This design was run with modified .lib files in place of the original ASAP7 PDK's. Gate delays, capacitances and power were changed (see the excerpt below), so these are not the results of the original ASAP7. The PDK's .lef, .gds and wire RC files are unchanged.

==> config.mk <==
export PLATFORM = asap7
export DESIGN_NAME = systolic_matmul_nxn
export DESIGN_NICKNAME = d
export VERILOG_FILES = /design/src/rtl/systolic_matmul_nxn.sv
export SDC_FILE = /design/constraint.sdc
export NUM_CORES = 2
export LEC_CHECK = 0
export BC_NLDM_LIB_FILES = /design/modified/asap7sc7p5t_AO_RVT_FF_nldm_211120.lib /design/modified/asap7sc7p5t_INVBUF_RVT_FF_nldm_220122.lib /design/modified/asap7sc7p5t_OA_RVT_FF_nldm_211120.lib /design/modified/asap7sc7p5t_SIMPLE_RVT_FF_nldm_211120.lib /design/modified/asap7sc7p5t_SEQ_RVT_FF_nldm_220123.lib
export CAP_MARGIN = 10
export CORE_MARGIN = 1
export CORE_UTILIZATION = 40
export CORNER = BC
export CTS_CLUSTER_DIAMETER = 40
export DETAILED_ROUTE_END_ITERATION = 8
export DONT_BUFFER_PORTS = 1
export PLACE_DENSITY = 0.56
export SLEW_MARGIN = 20
export SYNTH_ARGS = -nofsm -noshare
export SYNTH_HDL_FRONTEND = slang
export SYNTH_SLANG_ARGS = --single-unit
export TNS_END_PERCENT = 50
==> constraint.sdc <==
# times in ps, capacitances in fF
create_clock -name clk -period 1200 [get_ports clk]
set_clock_uncertainty 5 [all_clocks]
set_input_delay 240 -clock clk [delete_from_list [all_inputs] [get_ports clk]]
set_output_delay 240 -clock clk [all_outputs]
set_load 5 [all_outputs]
==> src/rtl/systolic_matmul_nxn.sv <==
// -----------------------------------------------------------------------------
// systolic_matmul_nxn
//   Computes C = A x B on an NxN output-stationary grid of processing
//   elements (PEs). A columns flow rightwards and B rows flow downwards. Each
//   PE accumulates its C[i][j] in place. Operand skew is applied internally.
//   The finished matrix is then streamed out one row per handshake.
//
// Parameters
//   DATA_W  operand element width
//   N       array dimension (2..16)
//   ACC_W   accumulator / result element width (wraps, never saturates)
//   SIGNED  0: unsigned operands, 1: two's-complement operands
//
// Ports
//   clk, reset              rising-edge clock, synchronous active-high reset
//   in_valid / in_ready     operand beat handshake
//   a_col                   lane i = A[i][k]
//   b_row                   lane j = B[k][j]
//   out_valid / out_ready   result row handshake
//   out_row                 lane j = C[r][j]
//   out_row_idx             row index r
//   busy                    high whenever the block is not idle
// -----------------------------------------------------------------------------
module systolic_matmul_nxn #(
  parameter int DATA_W = 8,
  parameter int N      = 4,
  parameter int ACC_W  = 2*DATA_W + $clog2(N),
  parameter int SIGNED = 0
) (
  input  logic                 clk,
  input  logic                 reset,
  input  logic                 in_valid,
  output logic                 in_ready,
  input  logic [N*DATA_W-1:0]  a_col,
  input  logic [N*DATA_W-1:0]  b_row,
  output logic                 out_valid,
  input  logic                 out_ready,
  output logic [N*ACC_W-1:0]   out_row,
  output logic [$clog2(N)-1:0] out_row_idx,
  output logic                 busy
);

  localparam int IDX_W = $clog2(N);
  localparam int CNT_W = $clog2(2*N);

  localparam logic [1:0] IDLE   = 2'd0;
  localparam logic [1:0] LOAD   = 2'd1;
  localparam logic [1:0] DRAIN  = 2'd2;
  localparam logic [1:0] OUTPUT = 2'd3;

  localparam logic [CNT_W-1:0] LAST_BEAT  = CNT_W'(N-1);
  // The last product reaches PE(N-1,N-1) 2N-2 edges after the final beat.
  // One more edge moves the block into OUTPUT.
  localparam logic [CNT_W-1:0] DRAIN_LAST = CNT_W'(2*N-2);
  localparam logic [IDX_W-1:0] ROW_LAST   = IDX_W'(N-1);

  logic [1:0]       state;
  logic [CNT_W-1:0] cnt;
  logic [IDX_W-1:0] row_idx;
  logic             accept;
  logic             acc_clr;

  assign in_ready  = (state == IDLE) || (state == LOAD);
  assign out_valid = (state == OUTPUT);
  assign busy      = (state != IDLE);
  assign accept    = in_valid && in_ready;
  assign acc_clr   = (state == OUTPUT) && out_ready && (row_idx == ROW_LAST);

  // ---------------------------------------------------------------- control
  always_ff @(posedge clk) begin
    if (reset) begin
      state   <= IDLE;
      cnt     <= '0;
      row_idx <= '0;
    end else begin
      case (state)
        IDLE: begin
          if (accept) begin
            state <= LOAD;
            cnt   <= CNT_W'(1);
          end
        end
        LOAD: begin
          if (accept) begin
            if (cnt == LAST_BEAT) begin
              state <= DRAIN;
              cnt   <= '0;
            end else begin
              cnt <= cnt + 1'b1;
            end
          end
        end
        DRAIN: begin
          if (cnt == DRAIN_LAST) begin
            state <= OUTPUT;
            cnt   <= '0;
          end else begin
            cnt <= cnt + 1'b1;
          end
        end
        OUTPUT: begin
          if (out_ready) begin
            if (row_idx == ROW_LAST) begin
              state   <= IDLE;
              row_idx <= '0;
            end else begin
              row_idx <= row_idx + 1'b1;
            end
          end
        end
        default: state <= IDLE;
      endcase
    end
  end

  // ------------------------------------------------------- injection + skew
  // Cycles without an accepted beat inject zeros, so bubbles add nothing.
  logic [DATA_W-1:0] a_inj  [N];
  logic [DATA_W-1:0] b_inj  [N];
  logic [DATA_W-1:0] a_edge [N];
  logic [DATA_W-1:0] b_edge [N];

  always_comb begin
    for (int unsigned l = 0; l < N; l++) begin
      a_inj[l] = accept ? a_col[l*DATA_W +: DATA_W] : '0;
      b_inj[l] = accept ? b_row[l*DATA_W +: DATA_W] : '0;
    end
  end

  for (genvar l = 0; l < N; l++) begin : g_skew
    if (l == 0) begin : g_direct
      assign a_edge[l] = a_inj[l];
      assign b_edge[l] = b_inj[l];
    end else begin : g_delay
      logic [DATA_W-1:0] a_sr [l];
      logic [DATA_W-1:0] b_sr [l];
      always_ff @(posedge clk) begin
        if (reset) begin
          for (int unsigned s = 0; s < l; s++) begin
            a_sr[s] <= '0;
            b_sr[s] <= '0;
          end
        end else begin
          a_sr[0] <= a_inj[l];
          b_sr[0] <= b_inj[l];
          for (int unsigned s = 1; s < l; s++) begin
            a_sr[s] <= a_sr[s-1];
            b_sr[s] <= b_sr[s-1];
          end
        end
      end
      assign a_edge[l] = a_sr[l-1];
      assign b_edge[l] = b_sr[l-1];
    end
  end

  // ------------------------------------------------------------- PE grid
  // a_pipe[i][j] is the A value leaving PE(i,j) to the right. b_pipe[i][j]
  // is the B value leaving PE(i,j) downwards. The outermost PEs need no
  // forwarding register.
  logic [DATA_W-1:0] a_pipe [N][N-1];
  logic [DATA_W-1:0] b_pipe [N-1][N];
  logic [ACC_W-1:0]  acc    [N][N];

  for (genvar i = 0; i < N; i++) begin : g_row
    for (genvar j = 0; j < N; j++) begin : g_col
      logic [DATA_W-1:0]   a_in;
      logic [DATA_W-1:0]   b_in;
      logic [2*DATA_W-1:0] a_ext;
      logic [2*DATA_W-1:0] b_ext;
      logic [2*DATA_W-1:0] prod;
      logic [ACC_W-1:0]    prod_ext;
      logic [ACC_W-1:0]    acc_q;

      if (j == 0) begin : g_a_edge
        assign a_in = a_edge[i];
      end else begin : g_a_pass
        assign a_in = a_pipe[i][j-1];
      end
      if (i == 0) begin : g_b_edge
        assign b_in = b_edge[j];
      end else begin : g_b_pass
        assign b_in = b_pipe[i-1][j];
      end

      // Both operands are extended to 2*DATA_W first. The low 2*DATA_W
      // product bits are then correct for either signedness.
      always_comb begin
        a_ext    = {{DATA_W{(SIGNED != 0) && a_in[DATA_W-1]}}, a_in};
        b_ext    = {{DATA_W{(SIGNED != 0) && b_in[DATA_W-1]}}, b_in};
        prod     = a_ext * b_ext;
        prod_ext = '0;
        prod_ext[2*DATA_W-1:0] = prod;
        for (int unsigned t = 2*DATA_W; t < ACC_W; t++) begin
          prod_ext[t] = (SIGNED != 0) && prod[2*DATA_W-1];
        end
      end

      always_ff @(posedge clk) begin
        if (reset || acc_clr) begin
          acc_q <= '0;
        end else begin
          acc_q <= acc_q + prod_ext;
        end
      end
      assign acc[i][j] = acc_q;

      if (j < N-1) begin : g_a_fwd
        logic [DATA_W-1:0] a_q;
        always_ff @(posedge clk) begin
          if (reset) a_q <= '0;
          else       a_q <= a_in;
        end
        assign a_pipe[i][j] = a_q;
      end
      if (i < N-1) begin : g_b_fwd
        logic [DATA_W-1:0] b_q;
        always_ff @(posedge clk) begin
          if (reset) b_q <= '0;
          else       b_q <= b_in;
        end
        assign b_pipe[i][j] = b_q;
      end
    end
  end

  // ------------------------------------------------------------- output
  always_comb begin
    out_row = '0;
    if (state == OUTPUT) begin
      for (int unsigned c = 0; c < N; c++) begin
        out_row[c*ACC_W +: ACC_W] = acc[row_idx][c];
      end
    end
  end

  assign out_row_idx = (state == OUTPUT) ? row_idx : '0;

endmodule

==> asap7_excerpts/config.mk <==
# Some lines of asap7/config.mk
# A value set with ?= is a default, which the design's own settings replace.
export DONT_USE_CELLS          = *x1p*_ASAP7* *xp*_ASAP7*
export DONT_USE_CELLS          += SDF* ICG*
export IO_PLACER_H             ?= M4
export IO_PLACER_V             ?= M5
export PLACE_DENSITY ?= 0.60
export MIN_ROUTING_LAYER       ?= M2
export MIN_CLK_ROUTING_LAYER   ?= M4
export MAX_ROUTING_LAYER       ?= M7
==> asap7_excerpts/tech.lef <==
# Some lines of asap7/lef/asap7_tech_1x_201209.lef
LAYER M1
  TYPE ROUTING ;
  DIRECTION VERTICAL ;
  PITCH 0.036 ;
  WIDTH 0.018 ;
END M1
LAYER M2
  TYPE ROUTING ;
  DIRECTION HORIZONTAL ;
  WIDTH 0.018 ;
  PITCH 0.045 0.036 ;
END M2
LAYER M3
  TYPE ROUTING ;
  DIRECTION VERTICAL ;
  PITCH 0.036 ;
  WIDTH 0.018 ;
END M3
LAYER M4
  TYPE ROUTING ;
  DIRECTION HORIZONTAL ;
  PITCH 0.048 ;
  WIDTH 0.024 ;
END M4
LAYER M5
  TYPE ROUTING ;
  DIRECTION VERTICAL ;
  PITCH 0.048 ;
  WIDTH 0.024 ;
END M5
LAYER M6
  TYPE ROUTING ;
  DIRECTION HORIZONTAL ;
  PITCH 0.064 ;
  WIDTH 0.032 ;
END M6
LAYER M7
  TYPE ROUTING ;
  DIRECTION VERTICAL ;
  PITCH 0.064 ;
  WIDTH 0.032 ;
  TYPE ROUTING ;
  DIRECTION VERTICAL ;
END M7
# Some lines of asap7/lef/asap7sc7p5t_28_R_1x_220121a.lef
SITE asap7sc7p5t
  CLASS CORE ;
  SIZE 0.054 BY 0.270 ;
END asap7sc7p5t
==> asap7_excerpts/setRC.tcl <==
# Some lines of asap7/setRC.tcl
# kohm/um and fF/um, for estimates until the routed wires are extracted.
set_layer_rc -layer M2 -resistance 4.62311E-02 -capacitance 1.84542E-01
set_layer_rc -layer M3 -resistance 3.63251E-02 -capacitance 1.53955E-01
set_layer_rc -layer M4 -resistance 2.03083E-02 -capacitance 1.89434E-01
set_layer_rc -layer M5 -resistance 1.93005E-02 -capacitance 1.71593E-01
set_layer_rc -layer M6 -resistance 1.18619E-02 -capacitance 1.76146E-01
set_layer_rc -layer M7 -resistance 1.25311E-02 -capacitance 1.47030E-01
set_wire_rc -signal -resistance 3.23151E-02 -capacitance 1.73323E-01
set_wire_rc -clock -resistance 5.13971E-02 -capacitance 1.44549E-01
==> asap7_excerpts/modified/cells.lib <==
/* modified .lib (not the original values) */
/* An excerpt, not the whole library; the values are the modified ones that the flow read. It holds,
   for a selection of cell families, the type with the most total area after synthesis. It also
   covers part of the worst setup path after layout. Delay tables are given for some arcs of that
   path, cut to the rows and columns near its slews and loads. Of an arc's conditions, only those
   that set its delay on the path are kept. Further tables are examples, with their first few index
   points only. Units and nominal conditions, the same in each file, are given once. Other cells,
   attributes and tables are omitted. */
/* /design/modified/asap7sc7p5t_AO_RVT_FF_nldm_211120.lib (modified) */
library (asap7sc7p5t_AO_RVT_FF_nldm_211120) {
  delay_model : table_lookup;
  capacitive_load_unit (1,ff);
  leakage_power_unit : "1pW";
  time_unit : "1ps";
  voltage_unit : "1V";
  nom_voltage : 0.77;
  lu_table_template (delay_template_7x7_x1) {
    variable_1 : input_net_transition;
    variable_2 : total_output_net_capacitance;
  }
  cell (AO211x2_ASAP7_75t_R) {
    area : 0.23328;
    pin (Y) {
      direction : output;
      function : "(A1 * A2) + (B) + (C)";
      timing () {
        related_pin : "B";
        timing_sense : positive_unate;
        timing_type : combinational;
        when : "(A1 * !A2 * !C)";
        cell_rise (delay_template_7x7_x1) {
          index_1 ("10, 20, 40");
          index_2 ("1.44, 2.88");
          values ( \
            "9.94677, 11.2971", \
            "11.5898, 12.9334", \
            "14.2559, 15.6473" \
          );
        }
      }
    }
    pin (A1) {
      direction : input;
      capacitance : 0.859174;
    }
    pin (A2) {
      direction : input;
      capacitance : 0.814148;
    }
    pin (B) {
      direction : input;
      capacitance : 0.777254;
    }
    pin (C) {
      direction : input;
      capacitance : 0.811896;
    }
  }
  cell (AO21x1_ASAP7_75t_R) {
    area : 0.08748;
    leakage_power () {
      value : 118.922;
    }
    pin (Y) {
      direction : output;
      function : "(A1 * A2) + (B)";
    }
    pin (A1) {
      direction : input;
      capacitance : 0.533207;
    }
    pin (A2) {
      direction : input;
      capacitance : 0.545389;
    }
    pin (B) {
      direction : input;
      capacitance : 0.545638;
    }
  }
}
/* /design/modified/asap7sc7p5t_INVBUF_RVT_FF_nldm_220122.lib (modified) */
library (asap7sc7p5t_INVBUF_RVT_FF_nldm_211120) {
  lu_table_template (delay_template_7x7_x1) {
    variable_1 : input_net_transition;
    variable_2 : total_output_net_capacitance;
  }
  cell (BUFx16f_ASAP7_75t_R) {
    area : 0.32076;
    pin (Y) {
      direction : output;
      function : "A";
      timing () {
        related_pin : "A";
        timing_sense : positive_unate;
        timing_type : combinational;
        cell_fall (delay_template_7x7_x1) {
          index_1 ("40, 80, 160");
          index_2 ("92.16, 184.32");
          values ( \
            "38.0984, 52.8257", \
            "45.2133, 59.9846", \
            "55.1693, 70.05" \
          );
        }
      }
    }
    pin (A) {
      direction : input;
      capacitance : 2.23385;
    }
  }
  cell (BUFx24_ASAP7_75t_R) {
    area : 0.4374;
    pin (Y) {
      direction : output;
      function : "A";
      timing () {
        related_pin : "A";
        timing_sense : positive_unate;
        timing_type : combinational;
        cell_fall (delay_template_7x7_x1) {
          index_1 ("5, 10");
          index_2 ("23.04, 46.08");
          values ( \
            "19.074, 22.8503", \
            "20.7065, 24.4837" \
          );
        }
      }
    }
    pin (A) {
      direction : input;
      capacitance : 2.24232;
    }
  }
  cell (BUFx2_ASAP7_75t_R) {
    area : 0.0729;
    leakage_power () {
      value : 85.239;
    }
    pin (Y) {
      direction : output;
      function : "A";
    }
    pin (A) {
      direction : input;
      capacitance : 0.496256;
    }
  }
  cell (BUFx6f_ASAP7_75t_R) {
    area : 0.1458;
    pin (Y) {
      direction : output;
      function : "A";
      timing () {
        related_pin : "A";
        timing_sense : positive_unate;
        timing_type : combinational;
        cell_rise (delay_template_7x7_x1) {
          index_1 ("40, 80, 160, 320");
          index_2 ("23.04, 46.08, 92.16");
          values ( \
            "26.9169, 36.6786, 56.0009", \
            "31.3039, 40.9479, 60.3681", \
            "36.8539, 46.6023, 65.9034", \
            "43.5317, 53.3024, 72.3504" \
          );
        }
      }
    }
    pin (A) {
      direction : input;
      capacitance : 1.14652;
    }
  }
  cell (INVx1_ASAP7_75t_R) {
    area : 0.04374;
    leakage_power () {
      value : 30.3331;
    }
    pin (Y) {
      direction : output;
      function : "!A";
      timing () {
        related_pin : "A";
        timing_sense : negative_unate;
        timing_type : combinational;
        cell_rise (delay_template_7x7_x1) {
          index_1 ("80, 160, 320");
          index_2 ("0.72, 1.44, 2.88");
          values ( \
            "10.2748, 13.7215, 19.0483", \
            "14.1061, 18.6815, 25.7787", \
            "19.8684, 25.9007, 35.441" \
          );
        }
      }
    }
    pin (A) {
      direction : input;
      capacitance : 0.587996;
    }
  }
}
/* /design/modified/asap7sc7p5t_OA_RVT_FF_nldm_211120.lib (modified) */
library (asap7sc7p5t_OA_RVT_FF_nldm_211120) {
  lu_table_template (delay_template_7x7_x1) {
    variable_1 : input_net_transition;
    variable_2 : total_output_net_capacitance;
  }
  cell (OA211x2_ASAP7_75t_R) {
    area : 0.11664;
    leakage_power () {
      value : 99.9817;
    }
    pin (Y) {
      direction : output;
      function : "(A1 * B * C) + (A2 * B * C)";
    }
    pin (A1) {
      direction : input;
      capacitance : 0.514108;
    }
    pin (A2) {
      direction : input;
      capacitance : 0.541898;
    }
    pin (B) {
      direction : input;
      capacitance : 0.415166;
    }
    pin (C) {
      direction : input;
      capacitance : 0.424898;
    }
  }
  cell (OA21x2_ASAP7_75t_R) {
    area : 0.10206;
    pin (Y) {
      direction : output;
      function : "(A1 * B) + (A2 * B)";
      timing () {
        related_pin : "B";
        timing_sense : positive_unate;
        timing_type : combinational;
        when : "(A1 * !A2)";
        cell_rise (delay_template_7x7_x1) {
          index_1 ("80, 160, 320");
          index_2 ("23.04, 46.08");
          values ( \
            "54.753, 84.3834", \
            "60.3131, 89.8641", \
            "67.6203, 97.2367" \
          );
        }
      }
    }
    pin (A1) {
      direction : input;
      capacitance : 0.587439;
    }
    pin (A2) {
      direction : input;
      capacitance : 0.616065;
    }
    pin (B) {
      direction : input;
      capacitance : 0.604505;
    }
  }
}
/* /design/modified/asap7sc7p5t_SIMPLE_RVT_FF_nldm_211120.lib (modified) */
library (asap7sc7p5t_SIMPLE_RVT_FF_nldm_250407) {
  lu_table_template (delay_template_7x7) {
    variable_1 : input_net_transition;
    variable_2 : total_output_net_capacitance;
  }
  power_lut_template (power_template_7x7) {
    variable_1 : input_transition_time;
    variable_2 : total_output_net_capacitance;
  }
  cell (AND2x2_ASAP7_75t_R) {
    area : 0.08748;
    cell_leakage_power : 121.548;
    leakage_power () {
      value : 121.548;
    }
    pin (Y) {
      direction : output;
      function : "(A * B)";
    }
    pin (A) {
      direction : input;
      capacitance : 0.559872;
    }
    pin (B) {
      direction : input;
      capacitance : 0.571241;
    }
  }
  cell (AND5x1_ASAP7_75t_R) {
    area : 0.11664;
    pin (Y) {
      direction : output;
      function : "(A * B * C * D * E)";
      timing () {
        related_pin : "B";
        timing_sense : positive_unate;
        timing_type : combinational;
        cell_rise (delay_template_7x7) {
          index_1 ("160, 320");
          index_2 ("5.76, 11.52, 23.04");
          values ( \
            "49.247, 62.6748, 88.2763", \
            "57.9013, 71.4215, 96.9332" \
          );
        }
      }
    }
    pin (A) {
      direction : input;
      capacitance : 0.560123;
    }
    pin (B) {
      direction : input;
      capacitance : 0.515829;
    }
    pin (C) {
      direction : input;
      capacitance : 0.51443;
    }
    pin (D) {
      direction : input;
      capacitance : 0.514111;
    }
    pin (E) {
      direction : input;
      capacitance : 0.554801;
    }
  }
  cell (FAx1_ASAP7_75t_R) {
    area : 0.20412;
    cell_leakage_power : 190.513;
    leakage_power () {
      value : 190.513;
    }
    pin (CON) {
      direction : output;
      function : "(!A * !B) + (!A * !CI) + (!B * !CI)";
      timing () {
        related_pin : "A";
        timing_sense : negative_unate;
        timing_type : combinational;
        cell_rise (delay_template_7x7) {
          index_1 ("5, 10");
          index_2 ("0.72, 1.44");
          values ( \
            "11.2369, 14.2608", \
            "12.3203, 15.3544" \
          );
        }
      }
      internal_power () {
        related_pin : "CI";
        rise_power (power_template_7x7) {
          index_1 ("5, 10, 20");
          index_2 ("0.72, 1.44, 2.88");
          values ( \
            "0.377743, 0.380345, 0.382261", \
            "0.372184, 0.376264, 0.379787", \
            "0.363437, 0.369388, 0.37516" \
          );
        }
      }
    }
    pin (SN) {
      direction : output;
      function : "(A * B * !CI) + (A * !B * CI) + (!A * B * CI) + (!A * !B * !CI)";
    }
    pin (A) {
      direction : input;
      capacitance : 1.96155;
    }
    pin (B) {
      direction : input;
      capacitance : 2.1523;
    }
    pin (CI) {
      direction : input;
      capacitance : 1.58524;
    }
  }
  cell (NAND2x1_ASAP7_75t_R) {
    area : 0.08748;
    cell_leakage_power : 66.4507;
    leakage_power () {
      value : 66.4507;
    }
    pin (Y) {
      direction : output;
      function : "(!A) + (!B)";
      timing () {
        related_pin : "A";
        timing_sense : negative_unate;
        timing_type : combinational;
        cell_rise (delay_template_7x7) {
          index_1 ("5, 10");
          index_2 ("0.72, 1.44, 2.88");
          values ( \
            "7.44474, 9.36691, 13.1033", \
            "9.01822, 10.9519, 14.7137" \
          );
        }
      }
    }
    pin (A) {
      direction : input;
      capacitance : 1.17609;
    }
    pin (B) {
      direction : input;
      capacitance : 1.1778;
    }
  }
  cell (NOR2x1_ASAP7_75t_R) {
    area : 0.08748;
    cell_leakage_power : 63.7633;
    leakage_power () {
      value : 63.7633;
    }
    pin (Y) {
      direction : output;
      function : "(!A * !B)";
      timing () {
        related_pin : "A";
        timing_sense : negative_unate;
        timing_type : combinational;
        cell_rise (delay_template_7x7) {
          index_1 ("5, 10");
          index_2 ("0.72, 1.44");
          values ( \
            "6.31528, 8.07355", \
            "7.44964, 9.26403" \
          );
        }
      }
      internal_power () {
        related_pin : "B";
        rise_power (power_template_7x7) {
          index_1 ("5, 10");
          index_2 ("0.72, 1.44");
          values ( \
            "0.413772, 0.423334", \
            "0.40314, 0.41107" \
          );
        }
      }
    }
    pin (A) {
      direction : input;
      capacitance : 0.99139;
    }
    pin (B) {
      direction : input;
      capacitance : 1.00481;
    }
  }
  cell (OR2x2_ASAP7_75t_R) {
    area : 0.08748;
    cell_leakage_power : 107.867;
    leakage_power () {
      value : 107.867;
    }
    pin (Y) {
      direction : output;
      function : "(A) + (B)";
      timing () {
        related_pin : "A";
        timing_sense : positive_unate;
        timing_type : combinational;
        cell_rise (delay_template_7x7) {
          index_1 ("5, 10");
          index_2 ("1.44, 2.88");
          values ( \
            "7.7132, 8.98506", \
            "8.55598, 9.82454" \
          );
        }
      }
    }
    pin (A) {
      direction : input;
      capacitance : 0.665978;
    }
    pin (B) {
      direction : input;
      capacitance : 0.663569;
    }
  }
  cell (XNOR2x2_ASAP7_75t_R) {
    area : 0.16038;
    cell_leakage_power : 166.714;
    leakage_power () {
      value : 166.714;
    }
    pin (Y) {
      direction : output;
      function : "(A * B) + (!A * !B)";
      timing () {
        related_pin : "A";
        timing_sense : non_unate;
        timing_type : combinational;
        cell_rise (delay_template_7x7) {
          index_1 ("5, 10, 20");
          index_2 ("1.44, 2.88");
          values ( \
            "18.2471, 20.2424", \
            "19.2638, 21.2639", \
            "21.0434, 23.0409" \
          );
        }
      }
    }
    pin (A) {
      direction : input;
      capacitance : 0.930726;
    }
    pin (B) {
      direction : input;
      capacitance : 0.872332;
    }
  }
}
/* /design/modified/asap7sc7p5t_SEQ_RVT_FF_nldm_220123.lib (modified) */
library (asap7sc7p5t_SEQ_RVT_FF_nldm_220123) {
  lu_table_template (delay_template_7x7) {
    variable_1 : input_net_transition;
    variable_2 : total_output_net_capacitance;
  }
  power_lut_template (passive_power_template_7x1) {
    variable_1 : input_transition_time;
  }
  cell (DFFHQNx1_ASAP7_75t_R) {
    area : 0.2916;
    leakage_power () {
      value : 257.694;
    }
    pin (QN) {
      direction : output;
      function : "IQN";
      timing () {
        related_pin : "CLK";
        timing_sense : non_unate;
        timing_type : rising_edge;
        cell_rise (delay_template_7x7) {
          index_1 ("5, 10");
          index_2 ("0.72, 1.44, 2.88");
          values ( \
            "28.3541, 31.1524, 35.7276", \
            "29.6754, 32.4402, 37.0206" \
          );
        }
      }
    }
    pin (CLK) {
      direction : input;
      capacitance : 0.448929;
      internal_power () {
        when : "(!D * !QN)";
        fall_power (passive_power_template_7x1) {
          index_1 ("5, 10");
          values ( \
            "0.810231, 0.803691" \
          );
        }
      }
    }
    pin (D) {
      direction : input;
      capacitance : 0.534361;
    }
    ff (IQN,IQNN) {
      clocked_on : "CLK";
      next_state : "!D";
    }
  }
}
The following results are with the modified .lib, not the original.
=== After elaboration in Yosys (flattened, before gate mapping) ===
Memory sizes are Yosys's and may differ from the RTL's.
Cells that the tools add are included.

* Add/subtract/negate cells: 18
* Multiply operators: 16
* Order comparisons: 1
* Equality and inequality tests: 12
* Mux-type cells: 43
* Bitwise logic cells: 11
* Reduce and logical (&&, ||, !) cells: 13

{| class="wikitable"
|+ Operator list
! operator !! number
|-
| $add 18x16->18 || 16
|-
| $mul 8x8->16 || 16
|-
| $mux 72 || 3
|-
| $mux 8 || 20
|-
| $bmux 72 s2 || 1
|-
| $mux 2 || 8
|-
| $reduce_or 8->1 || 2
|-
| $mux 3 || 4
|-
| $or 1x1->1 || 10
|-
| $pmux 3 s3 || 1
|-
| $pmux 2 s4 || 1
|-
| $eq 2x2->1 const B || 3
|-
| $ne 2x1->1 const B || 3
|-
| $ne 2x2->1 const B || 3
|-
| $reduce_and 6->1 || 1
|-
| $mux 1 || 5
|-
| $add 3x1->3 const B || 1
|-
| $eq 3x2->1 const B || 1
|-
| $eq 3x3->1 const B || 1
|-
| $ge 3x3->1 const B || 1
|-
| $logic_and 1x1->1 || 3
|-
| $not 2->3 || 1
|-
| $reduce_and 3->1 || 1
|-
| $reduce_bool 3->1 || 1
|-
| other kinds (6) || 7
|}

* Register bits after elaboration: 487
* RAM bits: 96
* Bits of input ports: 68
* Output and inout port bits: 77
* Logic and storage cells: 163
* Memories: 6

{| class="wikitable"
|+ Memories
! name !! depth !! bits a word !! rd ports !! clocked after Yosys merged registers in !! wr ports !! RTL line !! RTL
|-
| g_skew[3].g_delay.a_sr || 3 || 8 || 3 || 0 || 3 || 135 || <nowiki>logic [DATA_W-1:0] a_sr [l];</nowiki>
|-
| g_skew[3].g_delay.b_sr || 3 || 8 || 3 || 0 || 3 || 136 || <nowiki>logic [DATA_W-1:0] b_sr [l];</nowiki>
|-
| g_skew[2].g_delay.a_sr || 2 || 8 || 2 || 0 || 2 || 135 ||
|-
| g_skew[2].g_delay.b_sr || 2 || 8 || 2 || 0 || 2 || 136 ||
|-
| g_skew[1].g_delay.a_sr || 1 || 8 || 1 || 0 || 1 || 135 ||
|-
| g_skew[1].g_delay.b_sr || 1 || 8 || 1 || 0 || 1 || 136 ||
|}

=== Logic depth before layout (Yosys ltp) ===
* Word-level depth: 6
* Depth in mapped cells: 24
* Mapped depth without buffers: 22

=== Least setup slack after synthesis ===
No wires, ideal clock.

* Path kind: input -> register
* Start: input port in_valid
* End: register g_row[0].g_col[0].acc_q[16]
* Setup time: 12.5 ps
* Arrival: 607.7 ps
* Data required time: 1182.5 ps
* Path slack: 574.8 ps
* Stages on the path: 18
* Path buffers: 2
* Cell sequence: BUFx2 > AND3x1 > BUFx2 > AND2x2 > XNOR2x2 > XNOR2x2 > FAx1 > FAx1 > FAx1 > OA22x2 > OA221x2 > AO211x2 > AO221x1 > NAND2x1 > OA211x2 > OR3x1 > XNOR2x1 > AND2x2

* Word-level cells in the longest chain between the ends: 4
* Elaborated cells between the ends (all ways): 5
* Those cells by class: add/sub (1); mul (1); mux (2); reduce/logical (1)

{| class="wikitable"
|+ RTL lines
! what !! RTL line !! RTL
|-
| from (decl) || 32 || <nowiki>input logic in_valid,</nowiki>
|-
| $logic_and 1x1->1 * || 66 || <nowiki>assign accept = in_valid && in_ready;</nowiki>
|-
| $mux 8 (on tied branches) || 125, 126 ||
|-
| $mul 8x8->16 * || 191 || <nowiki>prod = a_ext * b_ext;</nowiki>
|-
| $add 18x16->18 * || 203 || <nowiki>acc_q <= acc_q + prod_ext;</nowiki>
|-
| to (signal assigned) || 203 ||
|-
| to (decl) || 173 || <nowiki>logic [ACC_W-1:0] acc_q;</nowiki>
|}

Mark *: on every way between the ends. The rest lies on a longest branch, timed or not.
A chain may end at the register's enable or synchronous reset.

=== Final worst setup path ===
* Start: input port reset
* End: register g_row[2].g_col[2].acc_q[17]

* Word-level cells in the longest chain between the ends: 1

{| class="wikitable"
|+ RTL lines
! what !! RTL line !! RTL
|-
| from (decl) || 31 || <nowiki>input logic reset,</nowiki>
|-
| $logic_or 1x1->1 || 200 || <nowiki>if (reset || acc_clr) begin</nowiki>
|-
| to (signal assigned) || 203 ||
|-
| to (decl) || 173 ||
|}

No other way between the ends.

=== Cells and area after synthesis, for the excerpt's cell types ===
{| class="wikitable"
|+ Cells by type
! cell type !! number !! area (um^2)
|-
| DFFHQNx1 || 583 || 170.003
|-
| FAx1 || 772 || 157.581
|-
| NOR2x1 || 1075 || 94.041
|-
| XNOR2x2 || 514 || 82.435
|-
| INVx1 || 1148 || 50.214
|-
| OR2x2 || 395 || 34.555
|-
| AND2x2 || 322 || 28.169
|-
| BUFx2 || 384 || 27.994
|-
| NAND2x1 || 293 || 25.632
|-
| OA211x2 || 189 || 22.045
|-
| OA21x2 || 150 || 15.309
|-
| AO21x1 || 94 || 8.223
|-
| AO211x2 || 3 || 0.700
|-
| BUFx6f || 4 || 0.583
|-
| AND5x1 || 1 || 0.117
|-
| other types (31) || 1008 || 128.800
|-
| all cells || 6935 || 846.398
|}

=== Worst setup path after layout, arc by arc ===
With extracted wires. A load is pins plus wire; the timer also models wire resistance, so a delay can differ from the table's value at that load.

* Path kind: input -> register
* Arrival at the input port: 240.0 ps

{| class="wikitable"
|+ Arcs
! cell type !! pins !! edges !! input wire delay (ps) !! slew at the input (ps) !! output load (fF) !! cell delay (ps) !! arrival at the output (ps)
|-
| BUFx24 || A to Y || fall to fall || 3.1 || 9.9 || 37.12 || 19.0 || 262.1
|-
| BUFx16f || A to Y || fall to fall || 14.9 || 49.4 || 94.81 || 28.1 || 305.0
|-
| INVx1 || A to Y || fall to rise || 61.1 || 193.1 || 0.68 || 15.0 || 381.1
|-
| BUFx3 || A to Y || rise to rise || 0.1 || 19.2 || 64.66 || 35.4 || 416.6
|-
| OA21x2 || B to Y || rise to rise || 46.4 || 192.2 || 35.69 || 71.2 || 534.2
|-
| BUFx6f || A to Y || rise to rise || 6.3 || 119.7 || 61.50 || 33.5 || 574.1
|-
| AND5x1 || B to Y || rise to rise || 53.0 || 172.1 || 0.85 || 38.4 || 665.6
|-
| AO211x2 || B to Y || rise to rise || 0.1 || 12.4 || 0.57 || 9.5 || 675.2
|}

* Arrival: 675.2 ps
* Data required time: 1250.7 ps
* Path slack: 575.5 ps

The following results are with the modified .lib, not the original.
==> results.py <==
metrics = {
    "worst_setup_path": {
        "cp_num_buf_inv": 5,
        "reg2reg_depth": 16,
        "regToRegEndpoint": "g_row[0].g_col[0].acc_q[16]",
        "path_max_fanout": 79,
        "crit_path_max_incr_delay_ps": 71,
        "r2r_setup_slack_ps": 719,
        "reg2reg_from": "state[1]",
        "cp.required_ps": 1251,
        "worstSetupPathType": "input pin to register",
        "crit_slowest_cell": "OA21x2",
        "cp_cell_sequence": "BUFx24 > BUFx16f > INVx1 > BUFx3 > OA21x2 > BUFx6f > AND5x1 > AO211x2",
        "worstPathArrival_ps": 675,
        "worst_setup_path_end_kind": "register",
        "start_kind": "input pin",
        "cp_top_family": "buffers and inverters",
    },
    "hold_path": {
        "hp-class": "register to register",
        "holdPathStages": 1,
        "hold_end": "g_skew[2].g_delay.a_sr[0][13]",
        "hp-start": "g_skew[2].g_delay.a_sr[0][5]",
    },
    "place": {
        "place_congestion": 0.5859,
        "pre_cts_ws_ps": 565.8,
        "port_buffers": 0,
        "dp.cells": 6966,
        "dpl.hpwl_um": 13820,
    },
    "clocking": {
        "cts_root_buf": "BUFx16f",
        "cts_buffer_depth": 3,
        "ctsHtreeMaxLevel": 2,
        "clkSlewWorstSetupHoldPaths_ps": 15,
        "cts_tree": "built",
        "ctsResizeCount": 0,
        "clk_latency_ps": 68,
        "ctsHoldBuffers": 0,
        "cts_num_sinks": 583,
        "cts-buffers-inserted": 39,
        "cts_setup_buffers": 0,
    },
    "route": {
        "ant_nets": 0,
        "first_pass_iters": 4,
        "drt-vias-per-instance": 7.206,
        "drt-total-wl_um": 17350,
        "drc": 0,
        "drtIter0Drc": 929,
        "wl_per_cell_um": 2.464,
        "num_vias": 50720,
    },
    "synth": {
        "synth_cells": 6935,
        "netlist-cell-type-count": 46,
        "netlist.area_leader.share": 0.2009,
        "yosys-top-cells-area": "DFFHQNx1 20%, FAx1 19%, NOR2x1 11%",
        "ys.flop_type": "DFFHQNx1",
        "yosysTopAreaCell": "DFFHQNx1",
        "async_flop_share": 0,
        "yosysSeqAreaShare": 0.2009,
        "netlist_area_um2": 846.4,
        "synth_nets": 7775,
        "ys_ff_latch": 583,
        "yosys_warnings": 3,
        "syn_area_per_cell_um2": 0.1220,
    },
    "die": {
        "die_y_um": 48.00,
        "core_um2": 2109,
        "rows": 170,
        "die_x_um": 48.00,
        "dieArea_um2": 2304,
        "initial_utilization": 0.4013,
        "ioPinCount": 145,
    },
    "sta": {
        "tightest_slew_ps": 330.2,
        "min_period_ps": 624.5,
        "fin_ws_ps": 575.5,
        "rsz0062_at_grt": "no",
        "fmax_mhz": 1601,
        "relSlewSlack": -0.03179,
        "report.final.slew_viol_count": 13,
        "fin_crit_sh": 0.5204,
        "hold_viol_final": 0,
        "setup_viol": 0,
        "tns_ps": 0,
    },
    "flow_run": {
        "drv_cap": 0,
    },
    "power_and_ir_drop": {
        "leakage_nw": 762.2,
        "ir_drop_v": 0.001299,
        "p_per_area_nw_per_um2": 2284,
    },
    "finish": {
        "num_antenna_cells": 0,
        "synthToLayoutAreaGrowth_pct": 0.8992,
        "finalNonFillerCells": 7038,
        "nNetsFinal": 7423,
        "drive_above_1_share": 0.3229,
    },
    "run_status": {
        "status": "finished, violations left",
        "violations": "max-slew violations",
    },
    "global_route": {
        "grt_pass1_wl_um": 26770,
        "grt_overflow_total": 0,
        "grt_max_degree": 110,
        "grt.total_usage": 0.09054,
        "grt_pass1_vias": 48870,
    },
}
cell usage after synthesis (29+ instances only):
master,n
INVx1,1148
NOR2x1,1075
FAx1,772
DFFHQNx1,583
XNOR2x2,514
OR2x2,395
BUFx2,384
AND2x2,322
NAND2x1,293
XOR2x2,207
MAJx2,194
OA211x2,189
AND3x1,167
OA21x2,150
OR3x1,130
AO21x1,94
OAI21x1,47
XNOR2x1,29
worst register-to-register path, stage delays in order, from the launching register on:
cell      delay, ps
DFFHQNx1         72
AND3x1           57
AND2x2           22
XNOR2x2          19
XNOR2x2          23
FAx1             37
FAx1             44
FAx1             57
OA22x2           31
OA221x2          19
AO211x2          10
AO221x1          12
NAND2x1          13
OA211x2          21
OR3x1             7
XNOR2x1          13
AND2x2           12
state kept, by name, summed over array words and instances (netlist names):
signal and flops:
cnt 3, g_row.g_col.acc_q 288, g_row.g_col.g_a_fwd.a_q 96, g_row.g_col.g_b_fwd.b_q 96, g_skew.g_delay.a_sr 48, g_skew.g_delay.b_sr 48, row_idx 2, state 2
per-layer routing:
layer  share of wire  global-route usage  wire, µm
M7                 0                   0         0
M6           0.00012                   0         2
M5             0.016             0.01076       272
M4             0.068             0.01708      1183
M3              0.52              0.1948      8983
M2              0.40              0.2152      6904
logic make-up after synthesis:
logic type      share of synthesized area
compound gates                    0.09197
xor+xnor                           0.1430
fa+ha+maj                          0.2163
buf+inv                           0.09600
flops                              0.2009
simple gates                       0.2519
worst max path at each step:
| stage | from | cells after the start | endpoint |
|---|---|---|---|
| final | reset | 8 | g_row[2].g_col[2].acc_q[17] |
| after floorplan | in_valid | 18 | g_row[0].g_col[0].acc_q[16] |
| after global routing | reset | 8 | g_row[2].g_col[2].acc_q[17] |
| after CTS | row_idx[0] | 3 | out_row[60] |
| after detailed placement | in_valid | 16 | g_row[0].g_col[0].acc_q[16] |
| after global placement | in_valid | 16 | g_row[0].g_col[0].acc_q[16] |
power by group:
part	switching [mW]	leakage (nW)	internal (mW)
clock	0.279	21.6	0.350
combinational	0.229	577	0.166
sequential	0.0589	164	0.867
cells in the final DEF (no fill, tap or decap), drive strengths merged, types with 130 or more instances in the layout:
cell type  instances
NOR2            1080
OR3              130
AND2             323
FA               772
INV             1163
OA211            189
AND3             167
OA21             150
XNOR2            543
XOR2             209
NAND2            294
MAJ              194
DFFHQN           583
OR2              395
through the flow:
stage | total power [mW] | hold WS, ps | util | cell area [µm²]
floorplan | 1.310 | 22.20 | - | 846.4
global placement | 1.344 | 22.11 | 0.3936 | 830.3
detailed placement | 1.348 | 22.22 | 0.3939 | 830.8
CTS | 1.963 | 18.78 | 0.4045 | 853.3
global route | 2.007 | 15.23 | 0.4049 | 854.0
finish | 1.951 | 16.32 | 0.4049 | 854.0
final cells by class:
class                   instances  area, µm²
well taps                     426      12.42
fillers                     10300       1255
inverters                    1148      50.21
flip-flops and latches        583      170.0
clock buffers                  52      19.81
clock inverters                18      2.683
multi-input cells            4790      595.1
repair buffers                 21      3.703
Note: power is estimated with default switching activity, not from simulation.
